`src/rtl/serial_adder.sv`:
```
// Multi-cycle adder/subtractor: processes CHUNK bits per cycle over WIDTH/CHUNK cycles,
// with a valid/ready handshake on both the operand side and the result side.
`timescale 1ns/1ps

module serial_adder #(
    parameter int WIDTH = 8,
    parameter int CHUNK = 1
) (
    input  logic             clk,
    input  logic             rst,
    input  logic             in_valid,
    output logic             in_ready,
    input  logic [WIDTH-1:0] a,
    input  logic [WIDTH-1:0] b,
    input  logic             cin,
    input  logic             sub,
    output logic             out_valid,
    input  logic             out_ready,
    output logic [WIDTH-1:0] sum,
    output logic             cout,
    output logic             ovf
);

    localparam int N     = WIDTH / CHUNK;
    localparam int IDX_W = (N > 1) ? $clog2(N) : 1;
    localparam logic [IDX_W-1:0] LAST_IDX = IDX_W'(N - 1);

    localparam logic [1:0] S_IDLE = 2'd0;
    localparam logic [1:0] S_RUN  = 2'd1;
    localparam logic [1:0] S_DONE = 2'd2;

    logic [1:0]       state_q, state_d;
    logic [WIDTH-1:0] a_q, a_d;
    logic [WIDTH-1:0] b_q, b_d;
    logic [WIDTH-1:0] sum_q, sum_d;
    logic [IDX_W-1:0] idx_q, idx_d;
    logic             carry_q, carry_d;
    logic             cout_q, cout_d;
    logic             ovf_q, ovf_d;

    logic [CHUNK-1:0] a_chunk;
    logic [CHUNK-1:0] b_chunk;
    logic [CHUNK:0]   chunk_sum;
    logic             carry_into_msb;

    // One slice of the datapath; in the final chunk its top bit is the operand MSB.
    always_comb begin
        a_chunk        = a_q[idx_q*CHUNK +: CHUNK];
        b_chunk        = b_q[idx_q*CHUNK +: CHUNK];
        chunk_sum      = {1'b0, a_chunk} + {1'b0, b_chunk} + (CHUNK + 1)'(carry_q);
        carry_into_msb = a_chunk[CHUNK-1] ^ b_chunk[CHUNK-1] ^ chunk_sum[CHUNK-1];
    end

    always_comb begin
        // NOTE: every *_d gets a default first so no path leaves it unassigned (no latches).
        state_d = state_q;
        a_d     = a_q;
        b_d     = b_q;
        sum_d   = sum_q;
        idx_d   = idx_q;
        carry_d = carry_q;
        cout_d  = cout_q;
        ovf_d   = ovf_q;

        case (state_q)
            S_IDLE: begin
                if (in_valid) begin
                    a_d     = a;
                    b_d     = b ^ {WIDTH{sub}};
                    carry_d = sub ? 1'b1 : cin;
                    idx_d   = '0;
                    state_d = S_RUN;
                end
            end
            S_RUN: begin
                sum_d[idx_q*CHUNK +: CHUNK] = chunk_sum[CHUNK-1:0];
                carry_d = chunk_sum[CHUNK];
                if (idx_q == LAST_IDX) begin
                    cout_d  = chunk_sum[CHUNK];
                    ovf_d   = carry_into_msb ^ chunk_sum[CHUNK];
                    idx_d   = '0;
                    state_d = S_DONE;
                end else begin
                    idx_d = idx_q + IDX_W'(1);
                end
            end
            S_DONE: begin
                // Results stay in their registers until the consumer takes them.
                if (out_ready) begin
                    state_d = S_IDLE;
                end
            end
            default: state_d = S_IDLE;
        endcase
    end

    // NOTE: sequential state uses non-blocking assignments so all flops update together.
    always_ff @(posedge clk) begin
        if (rst) begin
            state_q <= S_IDLE;
            a_q     <= '0;
            b_q     <= '0;
            sum_q   <= '0;
            idx_q   <= '0;
            carry_q <= 1'b0;
            cout_q  <= 1'b0;
            ovf_q   <= 1'b0;
        end else begin
            state_q <= state_d;
            a_q     <= a_d;
            b_q     <= b_d;
            sum_q   <= sum_d;
            idx_q   <= idx_d;
            carry_q <= carry_d;
            cout_q  <= cout_d;
            ovf_q   <= ovf_d;
        end
    end

    assign in_ready  = (state_q == S_IDLE);
    assign out_valid = (state_q == S_DONE);
    assign sum       = sum_q;
    assign cout      = cout_q;
    assign ovf       = ovf_q;

endmodule
```
`config.mk`:
```
export PLATFORM = ihp-sg13g2
export DESIGN_NAME = serial_adder
export DESIGN_NICKNAME = d
export VERILOG_FILES = /design/src/rtl/serial_adder.sv
export SDC_FILE = /design/constraint.sdc
export NUM_CORES = 1
export LEC_CHECK = 0
export BUFFER_PORTS_ARGS = -buffer_cell sg13g2_buf_2
export CELL_PAD_IN_SITES_DETAIL_PLACEMENT = 2
export CELL_PAD_IN_SITES_GLOBAL_PLACEMENT = 2
export CORE_ASPECT_RATIO = 1.1
export CORE_MARGIN = 22
export CORE_UTILIZATION = 36
export CTS_BUF_LIST = sg13g2_buf_16
export DETAILED_ROUTE_END_ITERATION = 7
export PLACE_DENSITY = 0.86
export REMOVE_ABC_BUFFERS = 1
export SKIP_CTS_REPAIR_TIMING = 1
export SYNTH_ARGS = -nofsm -noshare
export SYNTH_HDL_FRONTEND = slang
export SYNTH_SLANG_ARGS = --single-unit
```
`constraint.sdc`:
```
create_clock -name clk -period 1.42 [get_ports clk]
set_input_delay 0.355 -clock clk [delete_from_list [all_inputs] [get_ports clk]]
set_output_delay 0.355 -clock clk [all_outputs]
set_load 0.02 [all_outputs]
```
==> results.json, run 1 <==
{
  "grt_setup_unrepaired": "no",
  "wl_per_cell_um": 25.4,
  "slew_viol_final": 0,
  "end_kind": "flip-flop",
  "yosysTopAreaCellShare": 0.520,
  "vias": 1437,
  "grt_pass1_wl_um": 10400,
  "fmax_mhz": 763,
  "ant_nets": 0,
  "ys_top_cells_by_area": "dfrbpq_1, a21oi_1, nor2_1",
  "utilization": 0.486,
  "synth_simple_gate_area_frac": 0.199,
  "hold-path-endpoint": "a_q[2]",
  "synth.area.mux_share": 0.0705,
  "metal3WireLength_um": 2650,
  "cp-start-kind": "flip-flop",
  "drc": 0,
  "fill_cells": 540,
  "min_period_ns": 1.31,
  "synth_xor_area_frac": 0.0482,
  "place_ws_ns": -0.0133,
  "grt_start_max_net_pins": 9,
  "setup_viol": 0,
  "syn_to_final_growth_pct": 32.4,
  "worstRegToRegCells": 6,
  "initial_core_util": 0.367,
  "yosysWarnings": 1,
  "clk_pin_slew_ns": 0.02,
  "ctsLongestPathBuffers": 2,
  "wl_metal4_um": 83,
  "reg2reg_from": "idx_q[2]",
  "synth_compound_area_frac": 0.113,
  "syn-instance-count": 177,
  "drt-total-wl_um": 6570,
  "worstPathRequired_ns": 1.45,
  "whs_ns": 0.309,
  "ys.flop_type": "dfrbpq_1",
  "vias_per_cell": 5.55,
  "worst_slack_ns": 0.109,
  "die_w_um": 131,
  "grt_overflow": 0,
  "peakVddDrop_uv": 2950,
  "synth_comb_area_leader": "simple AND/OR/NAND/NOR gates",
  "hold_violations": 0,
  "diodes": 0,
  "cts_root_buffer": "buf_16",
  "syn_avg_cell_area_um2": 17.0,
  "critPathKind": "flip-flop to flip-flop",
  "detail_route.first_pass.iterations": 4,
  "clk_latency_ns": 0.16,
  "num-nets-final": 283,
  "grt_pass1_vias": 1620,
  "power_uw": 2730,
  "tapCellCount": 0,
  "antenna_found_initial": 0,
  "p_leak_uw": 0.277,
  "cts_tree": "done",
  "portBuffers": 33,
  "cts_buffers": 9,
  "die_h_um": 140,
  "place.gp.congestion": 0.491,
  "worstPathMaxFanout": 8,
  "holdPathStages": 2,
  "dpl.hpwl_um": 4910,
  "register_area_um2": 1570,
  "timing.final.crit_share": 0.923,
  "pin_count": 34,
  "synth_area_leader_cell": "dfrbpq_1",
  "r2r_slack_ns": 0.11,
  "cts_sinks": 32,
  "multi_input_area_um2": 1300,
  "yosys.cell_types.count": 25,
  "slew_headroom": 0.892,
  "min_path_type": "flip-flop to flip-flop",
  "gr-usage-all-layers": 0.0521,
  "min_from": "a_q[2]",
  "placed_cell_area_um2": 3560,
  "drt_iter0_markers": 66,
  "htree_levels": 3,
  "worstMarginPinSlew_ns": 0.270,
  "worst-endpoint-arrival_ns": 1.34,
  "cap_viol_max_count": 0,
  "power_density_nw_per_um2": 683,
  "design_area_um2": 3990,
  "coreArea_um2": 8210,
  "status": "completed",
  "yosys_register_bits": 32,
  "r2r_end": "sum[7]",
  "syn_area_um2": 3010,
  "skew_ns": 0.00363,
  "die_area_um2": 18400,
  "wirelength_metal2_um": 3840,
  "rows": 25,
  "drv_fanout": 0,
  "drive_above_1_share": 0.189,
  "yosysSeqAreaShare": 0.520
}
sequential cells by signal, summed over array words and instances (netlist names):
register and flops:
idx_q 3, a_q 8, ovf 1, cout 1
sum 8, b_q 8, state_q 2, carry_q 1
final cells by class:
| cell class | instances | share of cell area |
|---|---|---|
| Tie cell | 32 | 0.0582 |
| Multi-Input combinational cell | 129 | 0.325 |
| Clock buffer | 9 | 0.102 |
| Inverter | 5 | 0.00682 |
| Timing Repair Buffer | 52 | 0.114 |
| Sequential cell | 32 | 0.393 |
critical path, cell delays in order (launching register included):
cell	delay [ns]
dfrbpq_1	0.25
mux2_2	0.21
mux4_1	0.26
xnor2_1	0.13
xnor2_1	0.15
buf_8	0.12
a21oi_1	0.06
layout by cell type, fill, tap and decap left out, drive strengths merged, types with 2 or more instances in the layout:
cell	instances
buf	61
dfrbpq	32
tiehi	32
nor2	27
a21oi	23
nand2	20
nor3	14
o21ai	13
xor2	8
inv	5
mux2	5
nand3	4
mux4	3
xnor2	2
nor4	2
nand2b	2
Yosys cell counts, drive strengths merged (2+ instances only):
library cell   n
nor2          27
buf           10
nand3          4
mux2           5
o21ai         13
xnor2          2
dfrbpq        32
nand2         20
xor2           8
a21oi         23
nor3          14
nor4           2
nand2b         2
inv            5
mux4           3
how the worst max path moves through the flow:
stage	slack, ns	endpoint	from
after floorplan	0.1	sum[7]	idx_q[2]
after global placement	0.10	sum[1]	idx_q[2]
after detailed placement	-0.01	sum[2]	idx_q[2]
after CTS	-0.03	sum[2]	idx_q[2]
after global routing	0.004	state_q[1]	idx_q[2]
final	0.11	sum[7]	idx_q[2]
cells by family after synthesis:
group / count (synthesis)
AND/OR/NAND/NOR: 74
AO/OA/AOI/OAI: 37
flip-flops: 32
buffers and inverters: 15
XOR/XNOR: 10
multiplexers: 8
other: 1
metal layers:
metal,global-route usage,vias up,share of wire
Metal1,-,766,-
Metal2,0.140,655,0.58
Metal3,0.0767,16,0.40
Metal4,0,0,0.013
Metal5,0,-,0
power by group:
| group | switching (uW) | internal, uW | total, uW |
|---|---|---|---|
| combinational | 105 | 89.3 | 194 |
| sequential | 22.1 | 1270 | 1290 |
| clock | 319 | 917 | 1240 |
metrics by stage:
stage               TNS, ns  instances
floorplan                 0        198
global placement          0        249
detailed placement  -0.0196        249
CTS                  -0.107        258
global route              0        259
finish                    0        259
(Power assumes the default switching activity.)
==> run 2: changes to the inputs <==
--- a/config.mk
+++ b/config.mk
@@ -14,7 +14,6 @@
 export CTS_BUF_LIST = sg13g2_buf_16
 export DETAILED_ROUTE_END_ITERATION = 7
 export PLACE_DENSITY = 0.86
-export REMOVE_ABC_BUFFERS = 1
 export SKIP_CTS_REPAIR_TIMING = 1
 export SYNTH_ARGS = -nofsm -noshare
 export SYNTH_HDL_FRONTEND = slang
==> run 2 against run 1 <==
Against the previous run: first-iteration DRC count fell by 29%; clock skew decreased by 0.0011 ns; die area is the same; non-clock buffer count shrank 5; global-route usage about the same; sequential share of layout area rose by 0.51 points; worst hold slack worse by 0.010 ns; count of clock-buffer cells in the layout unchanged; register-to-register slack about the same; clock power barely moved; critical endpoint is now sum[6].
==> results.json, run 2 (same netlist as run 1, synthesis figures left out) <==
{
  "status": "completed",
  "rows": 25,
  "num-nets-final": 278,
  "min_from": "a_q[1]",
  "worst_slack_ns": 0.107,
  "vias_per_cell": 5.36,
  "wl_metal4_um": 68,
  "wirelength_metal2_um": 3570,
  "placed_cell_area_um2": 3530,
  "drive_above_1_share": 0.193,
  "grt_setup_unrepaired": "no",
  "place_ws_ns": 0.0140,
  "multi_input_area_um2": 1300,
  "min_period_ns": 1.31,
  "ant_nets": 0,
  "tapCellCount": 0,
  "p_leak_uw": 0.283,
  "die_h_um": 140,
  "drc": 0,
  "slowest_stage": "dfrbpq_1",
  "critPathKind": "flip-flop to flip-flop",
  "p_sw_frac": 0.161,
  "clk_latency_ns": 0.16,
  "power.share.clock": 0.456,
  "cts_root_buffer": "buf_16",
  "p_int_uw": 2270,
  "antenna_found_initial": 0,
  "reg2reg_from": "idx_q[2]",
  "cts_tree": "done",
  "cts_sinks": 32,
  "htree_levels": 3,
  "cp-start-kind": "flip-flop",
  "metal3WireLength_um": 2730,
  "worstMarginPinSlew_ns": 0.373,
  "tns_ns": 0,
  "portBuffers": 33,
  "worstRegToRegCells": 6,
  "max_stage_delay_ns": 0.26,
  "slew_headroom": 0.851,
  "p_switching_uw": 436,
  "vias": 1361,
  "drv_fanout": 0,
  "grt_pass1_wl_um": 10300,
  "register_area_um2": 1570,
  "mostFrequentLayoutCells": "buf_2, dfrbpq_1, tiehi",
  "hold_violations": 0,
  "setup_viol": 0,
  "coreArea_um2": 8210,
  "grt_overflow": 0,
  "r2r_slack_ns": 0.11,
  "power_density_nw_per_um2": 687,
  "wl_per_cell_um": 25.1,
  "p_comb_frac": 0.066,
  "diodes": 0,
  "detail_route.first_pass.iterations": 4,
  "skew_ns": 0.00257,
  "cts_buffers": 9,
  "final_common_cell": "buf_2",
  "hold-path-endpoint": "a_q[1]",
  "die_area_um2": 18400,
  "die_w_um": 131,
  "cap_viol_max_count": 0,
  "drt-total-wl_um": 6370,
  "gr-usage-all-layers": 0.0517,
  "place.gp.congestion": 0.498,
  "r2r_end": "sum[6]",
  "cp_common_cell": "xnor2_1",
  "grt_pass1_vias": 1619,
  "pin_count": 34,
  "fmax_mhz": 762,
  "power_uw": 2700,
  "slew_viol_final": 0,
  "end_kind": "flip-flop",
  "design_area_um2": 3940,
  "whs_ns": 0.299,
  "min_path_type": "flip-flop to flip-flop",
  "drt_iter0_markers": 47,
  "timing.final.crit_share": 0.925,
  "grt_start_max_net_pins": 9,
  "dpl.hpwl_um": 4920,
  "holdPathStages": 2,
  "worstPathMaxFanout": 8,
  "peakVddDrop_uv": 3940,
  "ctsLongestPathBuffers": 2,
  "crit_family": "multiplexers",
  "fill_cells": 541,
  "worstPathRequired_ns": 1.45,
  "initial_core_util": 0.367,
  "seq_power_share": 0.478,
  "syn_to_final_growth_pct": 30.7,
  "clk_pin_slew_ns": 0.02,
  "worst-path-buf-inv": 1,
  "worst-endpoint-arrival_ns": 1.34,
  "crit_chain": "mux2_2 -> mux4_1 -> xnor2_1 -> xnor2_1 -> buf_2 -> a21oi_1"
}
run 2: worst max path at each step:
stage,from,endpoint,slack [ns],depth (start not counted)
floorplan,idx_q[2],sum[7],0.14,6
global placement,idx_q[2],sum[7],0.10,6
detailed placement,idx_q[2],sum[6],0.01,6
CTS,idx_q[2],sum[6],0.004,6
global route,idx_q[0],ovf,0.03,5
finish,idx_q[2],sum[6],0.11,6
run 2: cell type report:
type	count	share of cell area
clock buffer	9	0.104
inverter	5	0.00691
multi-input combinational	129	0.329
sequential	32	0.398
tie	32	0.0590
timing repair buffer	47	0.103
run 2: worst reg2reg max path, delay by kind of cell (launching register included):
family          cells  stage delay (ns)
buf+inv             1             0.13
compound gates      1             0.09
mux                 2             0.48
flops               1             0.26
xor+xnor            2             0.23
run 2: stage by stage:
| stage | util | cells |
|---|---|---|
| final | 0.480 | 254 |
| after detailed placement | 0.429 | 245 |
| after global placement | 0.429 | 245 |
| after global routing | 0.480 | 254 |
| after floorplan | - | 208 |
| after CTS | 0.479 | 254 |
run 2: routing by layer:
layer	vias to the layer above	global-route usage	share of wire
Metal5	-	0	0
Metal4	0	0	0.011
Metal3	10	0.0800	0.43
Metal2	591	0.134	0.56
Metal1	760	-	-
run 2: power groups by stage:
| stage | registers [uW] | clock network [uW] | logic (uW) |
|---|---|---|---|
| floorplan | 1290 | 0 | 116 |
| global placement | 1300 | 0 | 169 |
| detailed placement | 1300 | 0 | 174 |
| CTS | 1290 | 1260 | 177 |
| global route | 1300 | 1290 | 201 |
| finish | 1290 | 1230 | 178 |
